<file path="config.mk">
export PLATFORM = asap7
export DESIGN_NAME = clk_phase_en_gen_flat
export DESIGN_NICKNAME = d
export VERILOG_FILES = /design/src/rtl/clk_phase_en_gen_if.sv /design/src/rtl/clk_phase_en_gen.sv /design/src/flat_wrapper.sv
export SDC_FILE = /design/constraint.sdc
export NUM_CORES = 1
export LEC_CHECK = 0
export BUFFER_PORTS_ARGS = -buffer_cell BUFx4_ASAP7_75t_R
export CAP_MARGIN = 0
export CELL_PAD_IN_SITES_DETAIL_PLACEMENT = 1
export CELL_PAD_IN_SITES_GLOBAL_PLACEMENT = 1
export CORE_MARGIN = 1
export CORE_UTILIZATION = 45
export CORNER = TC
export CTS_BUF_LIST = BUFx2_ASAP7_75t_R BUFx4_ASAP7_75t_R BUFx8_ASAP7_75t_R
export CTS_CLUSTER_DIAMETER = 30
export DETAILED_ROUTE_END_ITERATION = 8
export GPL_TIMING_DRIVEN = 0
export PLACE_DENSITY_LB_ADDON = 0.1
export SKIP_LAST_GASP = 1
export SLEW_MARGIN = 20
export SYNTH_ARGS = -nofsm -noshare
export SYNTH_HDL_FRONTEND = slang
export SYNTH_SLANG_ARGS = --single-unit
</file>
<file path="constraint.sdc">
# times in ps, capacitances in fF
create_clock -name clk_in -period 380 [get_ports clk_in]
set_input_delay 19 -clock clk_in [delete_from_list [all_inputs] [get_ports clk_in]]
set_output_delay 19 -clock clk_in [all_outputs]
set_load 5 [all_outputs]
</file>
<file path="src/rtl/clk_phase_en_gen_if.sv">
// rtl/clk_phase_en_gen_if.sv - divide-ratio load port of the phase enable generator
//
// Purpose: carries the ready/valid divide-ratio load handshake and reports back
//          the ratio currently in effect.
// Signals:
//   div_val  requested divide ratio N (master -> slave)
//   div_load valid for div_val        (master -> slave)
//   div_rdy  load accepted when div_load && div_rdy (slave -> master)
//   cur_div  divide ratio currently in effect        (slave -> master)
interface clk_phase_en_gen_if #(
   parameter int CNT_W = 8
) ();

   logic [CNT_W-1:0] div_val;
   logic             div_load;
   logic             div_rdy;
   logic [CNT_W-1:0] cur_div;

   modport master (
      output div_val,
      output div_load,
      input  div_rdy,
      input  cur_div
   );

   modport slave (
      input  div_val,
      input  div_load,
      output div_rdy,
      output cur_div
   );

endinterface

</file>
<file path="src/rtl/clk_phase_en_gen.sv">
// rtl/clk_phase_en_gen.sv - programmable two-phase single-cycle clock-enable generator
//
// Purpose: produces non-overlapping single-cycle enables ph1_en / ph2_en on the
//          free-running clk_in at a divide ratio N, so downstream logic stays on
//          clk_in instead of using gated derived clocks. The ratio is reloaded
//          only at period boundaries.
// Ports:
//   clk_in  sole clock, rising edge
//   reset   synchronous active-low reset
//   run     level request to generate enables
//   ld_if   divide-ratio load port (div_val/div_load/div_rdy/cur_div)
//   busy    high while running or finishing the last period
//   ph1_en  pulse at period count 0
//   ph2_en  pulse at period count floor(N/2)
module clk_phase_en_gen #(
   parameter int CNT_W   = 8,
   parameter int DEF_DIV = 2
) (
   input  logic                clk_in,
   input  logic                reset,
   input  logic                run,
   clk_phase_en_gen_if.slave   ld_if,
   output logic                busy,
   output logic                ph1_en,
   output logic                ph2_en
);

   typedef enum logic [1:0] {
      ST_IDLE     = 2'd0,
      ST_RUN      = 2'd1,
      ST_STOPPING = 2'd2
   } state_t;

   localparam logic [CNT_W-1:0] DEF_DIV_C = CNT_W'(DEF_DIV);
   localparam logic [CNT_W-1:0] MIN_DIV   = CNT_W'(2);
   localparam logic [CNT_W-1:0] ONE       = CNT_W'(1);

   state_t           state_q, state_d;
   logic [CNT_W-1:0] cnt_q, cnt_d;
   logic [CNT_W-1:0] cur_div_q, cur_div_d;
   logic [CNT_W-1:0] pend_q, pend_d;
   logic             pend_vld_q, pend_vld_d;

   logic             accept;
   logic [CNT_W-1:0] div_clamped;
   logic             at_boundary;

   // The single pending slot doubles as the handshake throttle: while it is
   // occupied no further load can be accepted.
   assign accept      = ld_if.div_load && !pend_vld_q;

   // Ratios below 2 would make floor(N/2) collide with count 0.
   assign div_clamped = (ld_if.div_val < MIN_DIV) ? MIN_DIV : ld_if.div_val;

   // Last cycle of a period; cnt_q never exceeds cur_div_q-1 because the ratio
   // only changes while the counter restarts at 0.
   assign at_boundary = (state_q != ST_IDLE) && (cnt_q == (cur_div_q - ONE));

   // State register
   always_ff @(posedge clk_in) begin
      if (!reset) begin
         state_q    <= ST_IDLE;
         cnt_q      <= '0;
         cur_div_q  <= DEF_DIV_C;
         pend_q     <= '0;
         pend_vld_q <= 1'b0;
      end else begin
         state_q    <= state_d;
         cnt_q      <= cnt_d;
         cur_div_q  <= cur_div_d;
         pend_q     <= pend_d;
         pend_vld_q <= pend_vld_d;
      end
   end

   // Next-state logic
   always_comb begin
      state_d = state_q;
      unique case (state_q)
         ST_IDLE: begin
            if (run) state_d = ST_RUN;
         end
         ST_RUN: begin
            if (!run) state_d = ST_STOPPING;
         end
         ST_STOPPING: begin
            // A re-raised run wins over the boundary so the pattern continues
            // without a gap.
            if (run)              state_d = ST_RUN;
            else if (at_boundary) state_d = ST_IDLE;
         end
         default: state_d = ST_IDLE;
      endcase
   end

   // Counter and divide-ratio datapath
   always_comb begin
      cnt_d      = cnt_q;
      cur_div_d  = cur_div_q;
      pend_d     = pend_q;
      pend_vld_d = pend_vld_q;

      if (state_q == ST_IDLE) begin
         cnt_d = '0;
         // A load that arrived in the final boundary cycle before stopping is
         // still waiting here; apply it on the first idle cycle.
         if (pend_vld_q) begin
            cur_div_d  = pend_q;
            pend_vld_d = 1'b0;
         end else if (accept) begin
            cur_div_d = div_clamped;
         end
      end else begin
         if (at_boundary) begin
            cnt_d = '0;
            if (pend_vld_q) begin
               cur_div_d  = pend_q;
               pend_vld_d = 1'b0;
            end
         end else begin
            cnt_d = cnt_q + ONE;
         end
         // accept needs an empty slot, so a load taken in a boundary cycle
         // never competes with the apply above and waits one more period.
         if (accept) begin
            pend_d     = div_clamped;
            pend_vld_d = 1'b1;
         end
      end
   end

   // Output decode, purely from registered state
   always_comb begin
      busy          = (state_q != ST_IDLE);
      ph1_en        = busy && (cnt_q == '0);
      ph2_en        = busy && (cnt_q == (cur_div_q >> 1));
      ld_if.div_rdy = !pend_vld_q;
      ld_if.cur_div = cur_div_q;
   end

endmodule

</file>
<file path="src/flat_wrapper.sv">
// flat-port wrapper written by rule: the top's interface ports become plain ports
module clk_phase_en_gen_flat 
#(
   parameter int CNT_W   = 8,
   parameter int DEF_DIV = 2
)
  (clk_in, reset, run, busy, ph1_en, ph2_en, ld_if_div_val, ld_if_div_load, ld_if_div_rdy, ld_if_cur_div);
  clk_phase_en_gen_if #(.CNT_W(CNT_W)) ld_if_i ();
  input  logic clk_in;
  input  logic reset;
  input  logic run;
  output logic busy;
  output logic ph1_en;
  output logic ph2_en;
  input wire logic [$bits(ld_if_i.div_val)-1:0] ld_if_div_val;
  input wire logic [$bits(ld_if_i.div_load)-1:0] ld_if_div_load;
  output wire logic [$bits(ld_if_i.div_rdy)-1:0] ld_if_div_rdy;
  output wire logic [$bits(ld_if_i.cur_div)-1:0] ld_if_cur_div;
  assign ld_if_i.div_val = ld_if_div_val;
  assign ld_if_i.div_load = ld_if_div_load;
  assign ld_if_div_rdy = ld_if_i.div_rdy;
  assign ld_if_cur_div = ld_if_i.cur_div;
  clk_phase_en_gen #(.CNT_W(CNT_W), .DEF_DIV(DEF_DIV)) u_core (.clk_in(clk_in), .reset(reset), .run(run), .ld_if(ld_if_i), .busy(busy), .ph1_en(ph1_en), .ph2_en(ph2_en));
endmodule
</file>
Word-level counts from Yosys, hierarchy flattened
Cells that the tools add are included.
W data, S select, Z words.
- output and inout port bits: 12
- flip-flop bits (word level): 27
- memory bits (writable): 0
- bits of input ports: 12
- bits in read-only memories: 0
- word-level logic and storage cells: 47
- latch bits: 0
- memories kept: 0
- divide/modulo/power cells: 0
- reductions and logical operators: 17
- shift operators: 0
- multiply operators: 0
- $add $sub $neg: 2
- $lt $le $gt $ge: 1
- equal/unequal tests: 7
- bitwise operators: 2
- muxes and demuxes: 13
- operator list (cell ; count):
    $mux W8 ; 6
    $reduce_bool A2 Y1 ; 5
    $add A8 B1 Y8 const B ; 1
    $eq A8 B7 Y1 ; 1
    $eq A8 B8 Y1 ; 1
    $logic_not A8 Y1 ; 1
    $lt A8 B2 Y1 const B ; 1
    $mux W2 ; 4
    $sub A8 B1 Y8 const B ; 1
    $pmux W2 S3 ; 1
    $reduce_and A3 Y1 ; 2
    $logic_and A1 B1 Y1 ; 4
    $ne A2 B2 Y1 const B ; 2
    $ne A3 B2 Y1 const B ; 1
    $reduce_or A3 Y1 ; 1
    $eq A2 B1 Y1 const B ; 1
    $eq A2 B2 Y1 const B ; 1
    $logic_not A2 Y1 ; 1
    $mux W1 ; 2
    $not A1 Y1 ; 2
    $reduce_and A2 Y1 ; 1
    $reduce_or A2 Y1 ; 1
    $logic_not A1 Y1 ; 1

Logic depth before layout (Yosys ltp)
Gate-level depths: netlist of run 1.
- depth after elaboration: 6
- mapped depth: 9
- gate-level depth less buffers: 7

Worst setup path after synthesis of run 1
No wires, ideal clock.
- kind: register -> register
- from: register u_core.cur_div_q[0] (netlist: u_core.ld_if.cur_div[0])
- to: register u_core.cur_div_q[6] (netlist: u_core.ld_if.cur_div[6])
- setup time: 17.7 ps
- slack: 51.7 ps
- stages on the path, launching flop included: 9
- data arrival time: 310.6 ps
- path buffers: 1
- period minus slack after synthesis: 328.3 ps
- required time: 362.3 ps
- cell sequence: DFFHQNx1 INVx1 OR3x1 OA21x2 OR5x1 OR4x1 BUFx6f NAND2x2 AO21x2
- cells in the longest elaborated chain, start to end: 5
- ends and longest elaborated chain (what ; line ; RTL):
    start: declaration ; clk_phase_en_gen.sv:40 ; logic [CNT_W-1:0] cur_div_q, cur_div_d;
    start signal: assignment ; clk_phase_en_gen.sv:70 ; cur_div_q <= cur_div_d;
    $sub A8 B1 Y8 ; clk_phase_en_gen.sv:57 ; assign at_boundary = (state_q != ST_IDLE) && (cnt_q == (cur_div_q - ONE));
    $eq A8 B8 Y1 ; clk_phase_en_gen.sv:57 ;
    $logic_and A1 B1 Y1 ; clk_phase_en_gen.sv:57 ;
    $reduce_bool A2 Y1 (no line) ; n/a ;
    $reduce_and A3 Y1 (no line) ; n/a ;
No other way between the ends.
A chain may end at the register's enable or synchronous reset.

Final worst setup path of run 1
- from: register u_core.cnt_q[1]
- to: register u_core.cur_div_q[6] (netlist: u_core.ld_if.cur_div[6])
- cells in the longest elaborated chain, start to end: 4
- ends and longest elaborated chain (what ; line ; RTL):
    start: declaration ; clk_phase_en_gen.sv:39 ; logic [CNT_W-1:0] cnt_q, cnt_d;
    start signal: assignment ; clk_phase_en_gen.sv:69 ; cnt_q <= cnt_d;
    $eq A8 B8 Y1 ; clk_phase_en_gen.sv:57 ;
    $logic_and A1 B1 Y1 ; clk_phase_en_gen.sv:57 ;
    $reduce_bool A2 Y1 (no line) ; n/a ;
    $reduce_and A3 Y1 (no line) ; n/a ;
No other way between the ends.

==> summary.md, run 1 <==
| Metric | Value |
|---|---|
| # nets final | 225 |
| Maximum root-to-sink buffer count | 2 |
| Setup TNS | 0 ps |
| Mapped Area | approximately 24 µm² |
| Pwr/cell area | between 6000 and 7000 nW/µm² |
| Power Total | between 150 and 200 µW |
| HP Class | input port to register |
| Core ar. | 50.42 µm² |
| Max_cap viols | 0 |
| Post-DRT Antenna Nets | 0 |
| Vias | 1,680 |
| Row Count | 26 |
| Gpl congestion | roughly 0.52 |
| Syn Nets | 190 |
| Crit path DAT | 390 ps |
| Grt M4 use | 1.997% |
| Clock Latency Late Sink | around 50 ps |
| Switching part of the total power | between 30% and 40% |
| Root buffer cell | BUFx2 |
| Final min period | between 300 and 400 ps |
| Die width | slightly above 9 µm |
| CP max FO | 10 |
| Skew final | 4.601 ps |
| Total Die Area | around 85 µm² |
| Synth cell types | 28 |
| Least-Margin Pin Slew | just under 70 ps |
| DRC errors left | 0 |
| Number of I/O pins | 24 |
| CTS tree | built |
| Register Area | just under 8 µm² |
| Post-Syn Instances | 178 |
| HPWL after DPL | 366.5 µm |
| Top Usage Layer GRT | M2 |
| Total wire length | 477 µm |
| Grt M3 use | ~15% |
| Detailed-route wire length per cell | roughly 1.8 µm |
| First-pass GRT wire length | 790 µm |
| Synth async-reset ratio | 0% |
| Yosys Warn Count | 1 |
| Sequential power share | between 50% and 60% |
| Gr ovfl total | 0 |
| Required @ worst endpoint | 422 ps |
| Die height | just over 9 µm |
| Fmax achieved | between 2000 and 3000 MHz |
| Path depth of the worst reg2reg path | 8 |
| Status | complete, no violations |
| Unrepaired setup endpoints after global routing | no |
| GR Util M2 | between 10% and 20% |
| Crit start category | register |
| Layout area overhead | 19.80% |
| Hold Path Sink | u_core.pend_vld_q |
| Final max-slew violation count | 0 |
| Filler cells | 363 |
| Pint | between 100 and 150 µW |
| PortBufs | 23 |
| Hold Fails Final Rpt | 0 |
| # setup viols final | 0 |
| Register area share after synthesis | around 33% |
| Area of the multi-input gates | ~14 µm² |
| H-tree level count | 1 |
| Mean Syn Cell Area | 0.1324 µm² |
| Gr usage total | roughly 7.1% |
| Num CTS Buffers | 3 |
| Gate power share | roughly 31% |
| Clock transition at the registers of the reported paths | 45 ps |
| Starting DRT DRC Count | 27 |
| Worst slew margin | 78.41% |
| Peak supply drop | ~1.5 mV |
| Sw power | 56.91 µW |
| Initial Util | a little under half |
| Critical path class | register to register |
| Critical Path Sink Type | register |
| Main flop type after synthesis | DFFHQNx1 |
| Sink Count | 27 |
| Setup WS pre-CTS | roughly 38 ps |
| Via density | 6.364 |
| Final worst slack | approximately 32 ps |
| Static leakage | 26.23 nW |
| Worst r2r src | u_core.cnt_q[1] |
| Drt first pass iters | 2 |
| Ant diodes | 0 |
| Proportion of layout cells with a drive suffix above 1 | between 40 and 50% |
| Setup slack on the worst flop-to-flop path | between 30 and 40 ps |
| Hold-critical path depth | 4 |
| Number of global-route vias before repair | ~1,700 |
| Clock power frac | roughly a fifth |
| Final cycle utilization of the critical path | about nine tenths |
| Core Util, Final | a little under three fifths |
| RR Endpoint | u_core.ld_if.cur_div[6] |
| HP Start | ld_if_div_load |
| Pin count of the biggest net entering global routing | 15 |
| Synthesized flop and latch total | 27 |
==> placed cells by master (no fill, tap or decap), types with 2 or more instances in the layout <==
cell type	n
XOR2x2	5
OR3x1	6
INVx1	17
NAND2x2	2
AO21x2	7
AND2x2	8
AND4x1	12
NAND2x1	22
DFFHQNx1	27
BUFx2	18
NOR2x1	2
XNOR2x2	13
AO21x1	2
XNOR2x1	2
BUFx6f	3
AND3x1	10
BUFx4	23
AND5x1	2
OA211x2	18
OR2x2	2
OR4x1	3
==> cell type report <==
| type | instances | share of cell area (%) |
|---|---|---|
| clock buffers | 4 | 1.033 |
| flip-flops and latches | 27 | 27.89 |
| multi-input cells | 123 | 48.66 |
| inverters | 17 | 2.634 |
| repair buffers | 30 | 10.12 |
| plain buffers | 11 | 4.287 |
| well taps | 52 | 5.372 |
==> how the worst max path moves through the flow <==
stage,startpoint,to,depth (start not counted)
final,u_core.cnt_q[1],u_core.ld_if.cur_div[6],8
after global routing,u_core.cnt_q[1],u_core.ld_if.cur_div[6],8
after CTS,u_core.cnt_q[1],u_core.ld_if.cur_div[6],8
after detailed placement,u_core.cnt_q[1],u_core.ld_if.cur_div[6],8
after global placement,u_core.cnt_q[1],u_core.ld_if.cur_div[6],8
after floorplan,u_core.ld_if.cur_div[0],u_core.ld_if.cur_div[6],8
==> per-layer routing <==
layer	wire length, µm	share of wire, %	vias up
M3	244	51	68
M1	-	-	680
M4	25	5.2	16
M6	0	0	0
M5	13	2.7	0
M7	0	0	-
M2	194	41	916
==> worst max-delay path, stage by stage, from the launching register on <==
cell and delay, ps:
DFFHQNx1 84, XNOR2x1 35, OR3x1 31, OA21x2 18, OR5x1 51, OR4x1 41, BUFx6f 24, NAND2x2 23
AO21x2 27
==> logic make-up (layout without fill, tap and decap cells) <==
logic type / Yosys count / in the layout / share of synthesized area, %
flip-flops: 27 / 27 / 33.42
AND/OR/NAND/NOR: 72 / 72 / 29.70
XOR/XNOR: 20 / 20 / 13.74
buffers and inverters: 28 / 62 / 8.292
AO/OA/AOI/OAI: 31 / 31 / 14.85
==> cells in the mapped netlist, types with 5 or more instances <==
library cell   n  area (µm²)
OR3x1          6      0.5249
OA211x2       18       2.100
BUFx2          7      0.5103
AND3x1        10      0.8748
DFFHQNx1      27       7.873
XNOR2x2       13       2.085
NAND2x1       22       1.925
AND2x2         8      0.6998
INVx1         17      0.7436
AO21x2         7      0.7144
AND4x1        12       1.225
XOR2x2         5      0.8019
==> what timing repair did <==
action	4_1_cts	5_1_grt
hold buffers	1	6
gates resized for setup	0	0
hold endpoints to repair	1	6
setup buffers	0	0
==> through the flow <==
stage                     cell area (µm²)  instances  hold WS [ps]
after global placement              27.43        253         64.08
after CTS                           27.79        258       0.08709
after global routing                28.23        264         3.721
after detailed placement            27.43        253         64.16
final                               28.23        264         5.059
after floorplan                     23.56        178         38.40
==> sequential cells by signal, summed over array words and instances (netlist names) <==
name	flops
u_core.pend_q	8
u_core.pend_vld_q	1
u_core.cnt_q	8
u_core.state_q	2
u_core.ld_if.cur_div	8
==> power groups by stage <==
stage	Sequential (mW)	Combinational [mW]	Clock, mW
global placement	0.0983	0.0561	0
detailed placement	0.0984	0.0569	0
global route	0.0950	0.0605	0.0389
CTS	0.0945	0.0573	0.0366
floorplan	0.0980	0.0437	0
finish	0.0945	0.0581	0.0359
Power figures use the tool's default switching activity.
==> run 2, diff against run 1 <==
- CORE_MARGIN: 1 -> 2
- RECOVER_POWER: default -> 50
==> run 2 against run 1 <==
Core utilization shrank 0.29 points. Combinational power fell by 1%. Wire length up 3.4%. Global-route usage down 2.2 points. Sequential cell count stayed put. First-iteration DRC count is 63% higher. Worst setup slack lost 3.5 ps. Cell area fell by 0.52%.
==> summary.md, run 2 (synthesis gave the netlist of run 1 again) <==
| Metric | Value |
|---|---|
| Gr ovfl total | 0 |
| Die width | around 11 µm |
| Final max-slew violation count | 0 |
| HP Class | input port to register |
| Row Count | 26 |
| Max_cap viols | 0 |
| Setup WS pre-CTS | between 30 and 40 ps |
| Hold-critical path depth | 4 |
| DP Cell Count | 253 |
| Static leakage | approximately 26 nW |
| DRC errors left | 0 |
| CP peak stage delay | 58 ps |
| CP max FO | 10 |
| Ant diodes | 0 |
| Vias | about 1,700 |
| Via density | ~6.4 |
| First-pass GRT wire length | 792 µm |
| CTS tree | built |
| Top Usage Layer GRT | M3 |
| Least-Margin Pin Slew | between 60 and 70 ps |
| Critical Path, Cell by Cell | BUFx2 -> AND5x2 -> NAND2x2 -> XNOR2x1 -> OR5x1 -> OR4x1 -> BUFx6f -> NAND2x2 -> AO21x2 |
| Worst path top cell family by delay | simple AND/OR/NAND/NOR gates |
| Worst slew margin | a little under 80% |
| HPWL after DPL | 388.5 µm |
| Setup slack on the worst flop-to-flop path | 29 ps |
| Clock Latency Late Sink | between 50 and 60 ps |
| Core Util, Final | a little under three fifths |
| Path length in cells of the critical path | 9 |
| Path depth of the worst reg2reg path | 9 |
| H-tree level count | 1 |
| Non-Filler Instances | approximately 260 |
| HP Start | ld_if_div_load |
| Crit path DAT | 396 ps |
| RR Endpoint | u_core.ld_if.cur_div[6] |
| Hold Fails Final Rpt | 0 |
| Crit path max-delay cell type | DFFHQNx1 |
| Final cycle utilization of the critical path | slightly above 90% |
| Sink Count | 27 |
| Total wire length | 493 µm |
| Detailed-route wire length per cell | 1.867 µm |
| Skew final | 6.217 ps |
| Grt M3 use | roughly 10% |
| PortBufs | 23 |
| Final worst slack | roughly 29 ps |
| # nets final | between 200 and 250 |
| Proportion of layout cells with a drive suffix above 1 | about half |
| Number of I/O pins | 24 |
| Number of global-route vias before repair | about 1,600 |
| Pwr/cell area | between 6000 and 7000 nW/µm² |
| Die height | roughly 11 µm |
| Worst r2r src | u_core.ld_if.cur_div[1] |
| Post-cts gate resize count | 0 |
| Status | complete, no violations |
| Crit start category | register |
| Worst Path Buf+Inv | 2 |
| Gpl congestion | 0.5591 |
| Filler cells | about 370 |
| # setup viols final | 0 |
| Drt first pass iters | 2 |
| Required @ worst endpoint | 425 ps |
| Critical Path Sink Type | register |
| Unrepaired setup endpoints after global routing | no |
| Critical path class | register to register |
| Post-DRT Antenna Nets | 0 |
| Root buffer cell | BUFx2 |
| Num CTS Buffers | 3 |
| Hold Path Sink | u_core.pend_vld_q |
| Initial Util | 46.73% |
| Setup TNS | 0 ps |
| GR Util M2 | under 10% |
| Gr usage total | about 4.8% |
| Core ar. | ~50 µm² |
| Commonest non-fill, non-tap cell in the layout | DFFHQNx1 |
| Most Frequent Cell on Critical Path | NAND2x2 |
| Grt M4 use | roughly 2.0% |
| Peak supply drop | between 1 and 1.5 mV |
| Final min period | roughly 350 ps |
| Most frequent cells in the layout | 27 x DFFHQNx1, 23 x BUFx4, 22 x NAND2x1, 20 x BUFx2, 18 x OA211x2 |
| Total Die Area | around 130 µm² |
| Power Total | about 190 µW |
| Maximum root-to-sink buffer count | 2 |
| Pin count of the biggest net entering global routing | 15 |
| Clock transition at the registers of the reported paths | approximately 46 ps |
| Layout area overhead | 19.18% |
| Fmax achieved | between 2000 and 3000 MHz |
| Starting DRT DRC Count | 44 |
[run 2: worst max-delay path by stage]
stage,start,end,slack (ps)
after floorplan,u_core.ld_if.cur_div[0],u_core.ld_if.cur_div[6],52
after detailed placement,u_core.cnt_q[1],u_core.ld_if.cur_div[6],39
after global routing,u_core.ld_if.cur_div[1],u_core.ld_if.cur_div[6],19
final,u_core.ld_if.cur_div[1],u_core.ld_if.cur_div[6],29
after global placement,u_core.cnt_q[1],u_core.ld_if.cur_div[6],43
after CTS,u_core.cnt_q[1],u_core.ld_if.cur_div[6],34
[run 2: tightest hold or removal path, delay by kind of cell]
family / cells / cell delay (ps)
buffers and inverters: 2 / 33
and+or+nand+nor: 2 / 25
[run 2: final cells by class]
| cell class | instances | area [µm²] | area share [%] |
|---|---|---|---|
| plain buffers | 11 | 1.064 | 3.790 |
| clock buffers | 4 | 0.2916 | 1.038 |
| inverters | 17 | 0.7436 | 2.648 |
| multi-input cells | 123 | 13.73 | 48.91 |
| flip-flops and latches | 27 | 7.873 | 28.04 |
| well taps | 52 | 1.516 | 5.400 |
| repair buffers | 30 | 2.858 | 10.18 |
[run 2: repair_timing]
action,in CTS,in global routing
setup buffers,0,0
hold buffers,0,7
hold endpoints to repair,0,7
[run 2: through the flow]
step           hold WS (ps)  cell area (µm²)
6_report              3.395            28.08
5_1_grt               1.194            28.08
4_1_cts              0.2822            27.72
3_5_place_dp          64.34            27.43
3_3_place_gp          64.16            27.43
2_1_floorplan         38.40            23.56
[run 2: where the power goes]
group | total, mW | switching, mW | internal (mW)
combinational | 0.0573 | 0.0269 | 0.0304
clock | 0.0357 | 0.0249 | 0.0108
sequential | 0.0944 | 0.00486 | 0.0895
total | 0.187 | 0.0567 | 0.131
[run 2: layer usage]
| layer | wire (µm) | part of all wire (%) |
|---|---|---|
| M2 | 197 | 40 |
| M3 | 255 | 52 |
| M4 | 27 | 5.5 |
| M5 | 13 | 2.6 |
| M6 | 0 | 0 |
| M7 | 0 | 0 |
==> run 3, diff against run 2 <==
--- a/config.mk
+++ b/config.mk
@@ -14,3 +14,2 @@
 export CORNER = TC
-export CTS_BUF_LIST = BUFx2_ASAP7_75t_R BUFx4_ASAP7_75t_R BUFx8_ASAP7_75t_R
 export CTS_CLUSTER_DIAMETER = 30
--- a/constraint.sdc
+++ b/constraint.sdc
@@ -4,2 +4,2 @@
 set_output_delay 19 -clock clk_in [all_outputs]
-set_load 5 [all_outputs]
+set_load 10 [all_outputs]
==> run 3 against run 2 <==
Non-clock buffer count unchanged. Cell area decreased by 0.52%. Core utilization decreased by 0.29 points. Register-to-register slack improved by 2 ps. First-iteration DRC count increased by 4.5%. Sequential cell count unchanged. Sequential share of layout area increased by 0.15 points. Critical endpoint unchanged. Largest cell class unchanged. Highest routed layer unchanged.
==> summary.md, run 3 (synthesis gave the netlist of run 1 again) <==
| Metric | Value |
|---|---|
| Fmax achieved | approximately 2900 MHz |
| Pwr/cell area | 6894 nW/µm² |
| Post-route cell area | about 28 µm² |
| Required @ worst endpoint | roughly 420 ps |
| # setup viols final | 0 |
| Initial Util | 46.73% |
| Row Count | 26 |
| Post-CTS Setup Bufs | 0 |
| Setup WS pre-CTS | 38.56 ps |
| Final max-slew violation count | 0 |
| Crit path DAT | between 300 and 400 ps |
| CTS tree | built |
| Core ar. | about 50 µm² |
| Worst slew margin | around four fifths |
| Routed M3 length | 253 µm |
| Crit start category | register |
| Total wire length | ~490 µm |
| Setup TNS | 0 ps |
| Pin count of the biggest net entering global routing | 15 |
| Sink Count | 27 |
| Final min period | 349.7 ps |
| Worst r2r src | u_core.cnt_q[1] |
| Commonest non-fill, non-tap cell in the layout | BUFx2 |
| Ant diodes | 0 |
| Max_cap viols | 0 |
| Starting DRT DRC Count | 46 |
| Total Die Area | around 130 µm² |
| Number of global-route vias before repair | ~1,600 |
| Core Util, Final | a little under three fifths |
| Die height | approximately 11 µm |
| Area after DPL | approximately 27 µm² |
| Register Area | 7.873 µm² |
| Gpl congestion | ~0.56 |
| DP Cell Count | 253 |
| Vias | approximately 1,700 |
| Critical Path Sink Type | register |
| Critical path class | register to register |
| Top layer in use | M5 |
| Detail Route M4 WL | about 27 µm |
| H-tree level count | 1 |
| CP max FO | 10 |
| Static leakage | 25.46 nW |
| Root buffer cell | BUFx2 |
| Unrepaired setup endpoints after global routing | no |
| HPWL after DPL | ~390 µm |
| Clock transition at the registers of the reported paths | around 47 ps |
| Proportion of layout cells with a drive suffix above 1 | 48.11% |
| HP Start | ld_if_div_load |
| Area of the multi-input gates | roughly 14 µm² |
| M2 WL | 197 µm |
| Final cycle utilization of the critical path | between 90% and 100% |
| Non-Filler Instances | 264 |
| Post-DRT Antenna Nets | 0 |
| RR Endpoint | u_core.ld_if.cur_div[6] |
| Num CTS Buffers | 3 |
| Skew final | 6.214 ps |
| Status | complete, no violations |
| Hold Path Sink | u_core.pend_vld_q |
| Hold-critical path depth | 4 |
| Layout area overhead | 18.57% |
| HP Class | input port to register |
| Path depth of the worst reg2reg path | 8 |
| Gr ovfl total | 0 |
| Clock Latency Late Sink | roughly 53 ps |
| Least-Margin Pin Slew | approximately 70 ps |
| Number of I/O pins | 24 |
| # nets final | 225 |
| PortBufs | 23 |
| Final worst slack | just over 30 ps |
| Die width | 11.24 µm |
| Most frequent cells in the layout | 28 x BUFx2, 27 x DFFHQNx1, 22 x NAND2x1, 18 x OA211x2, 17 x INVx1 |
| Detailed-route wire length per cell | 1.864 µm |
| Gr usage total | between 4 and 5% |
| Drt first pass iters | 2 |
| DRC errors left | 0 |
| Via density | 6.375 |
| Peak supply drop | about 1.4 mV |
| Maximum root-to-sink buffer count | 2 |
| First-pass GRT wire length | 792 µm |
| Filler cells | 367 |
| Setup slack on the worst flop-to-flop path | ~30 ps |
| Hold Fails Final Rpt | 0 |
[run 3: worst max-delay path: stages (launching register included)]
cell and delay (ps):
DFFHQNx1 85, XNOR2x1 35, OR3x1 32, OA21x2 19, OR5x1 50, OR4x1 41, BUFx6f 24, NAND2x2 22
AO21x2 27
[run 3: per-stage QoR]
| stage | hold slack (ps) | power, mW |
|---|---|---|
| floorplan | 38.40 | 0.1474 |
| global placement | 64.16 | 0.1604 |
| detailed placement | 64.34 | 0.1614 |
| CTS | 0.2822 | 0.1940 |
| global route | 1.194 | 0.1988 |
| finish | 3.402 | 0.1926 |
[run 3: report_power, final]
group	total, mW	switching (mW)	internal [mW]
Combinational	0.0623	0.0326	0.0297
Clock	0.0357	0.0249	0.0108
Sequential	0.0945	0.00500	0.0895
Total	0.193	0.0625	0.130
[run 3: what timing repair did]
action,4_1_cts,5_1_grt
gates resized for setup,0,0
hold buffers,0,7
endpoints found under the hold margin,0,7
[run 3: layout make-up]
| type | instances | share of cell area [%] |
|---|---|---|
| Buffer | 11 | 4.332 |
| Timing Repair Buffer | 30 | 9.186 |
| Inverter | 17 | 2.662 |
| Tap cell | 52 | 5.428 |
| Multi-Input combinational cell | 123 | 49.17 |
| Sequential cell | 27 | 28.18 |
| Clock buffer | 4 | 1.044 |
[run 3: routing by layer]
metal  up-vias  GRT usage [%]
M1         678              -
M2         937          9.991
M3          51          10.28
M4          17          1.956
M5           0          1.187
M6           0              0
M7           -              0
[run 3: worst max path at each step]
| stage | startpoint | to | slack [ps] | cells after the start |
|---|---|---|---|---|
| 3_5_place_dp | u_core.cnt_q[1] | u_core.ld_if.cur_div[6] | 39 | 8 |
| 4_1_cts | u_core.cnt_q[1] | u_core.ld_if.cur_div[6] | 34 | 8 |
| 6_report | u_core.cnt_q[1] | u_core.ld_if.cur_div[6] | 30 | 8 |
| 5_1_grt | u_core.cnt_q[1] | u_core.ld_if.cur_div[6] | 20 | 8 |
| 2_1_floorplan | u_core.ld_if.cur_div[0] | u_core.ld_if.cur_div[6] | 29 | 8 |
| 3_3_place_gp | u_core.cnt_q[1] | u_core.ld_if.cur_div[6] | 43 | 8 |
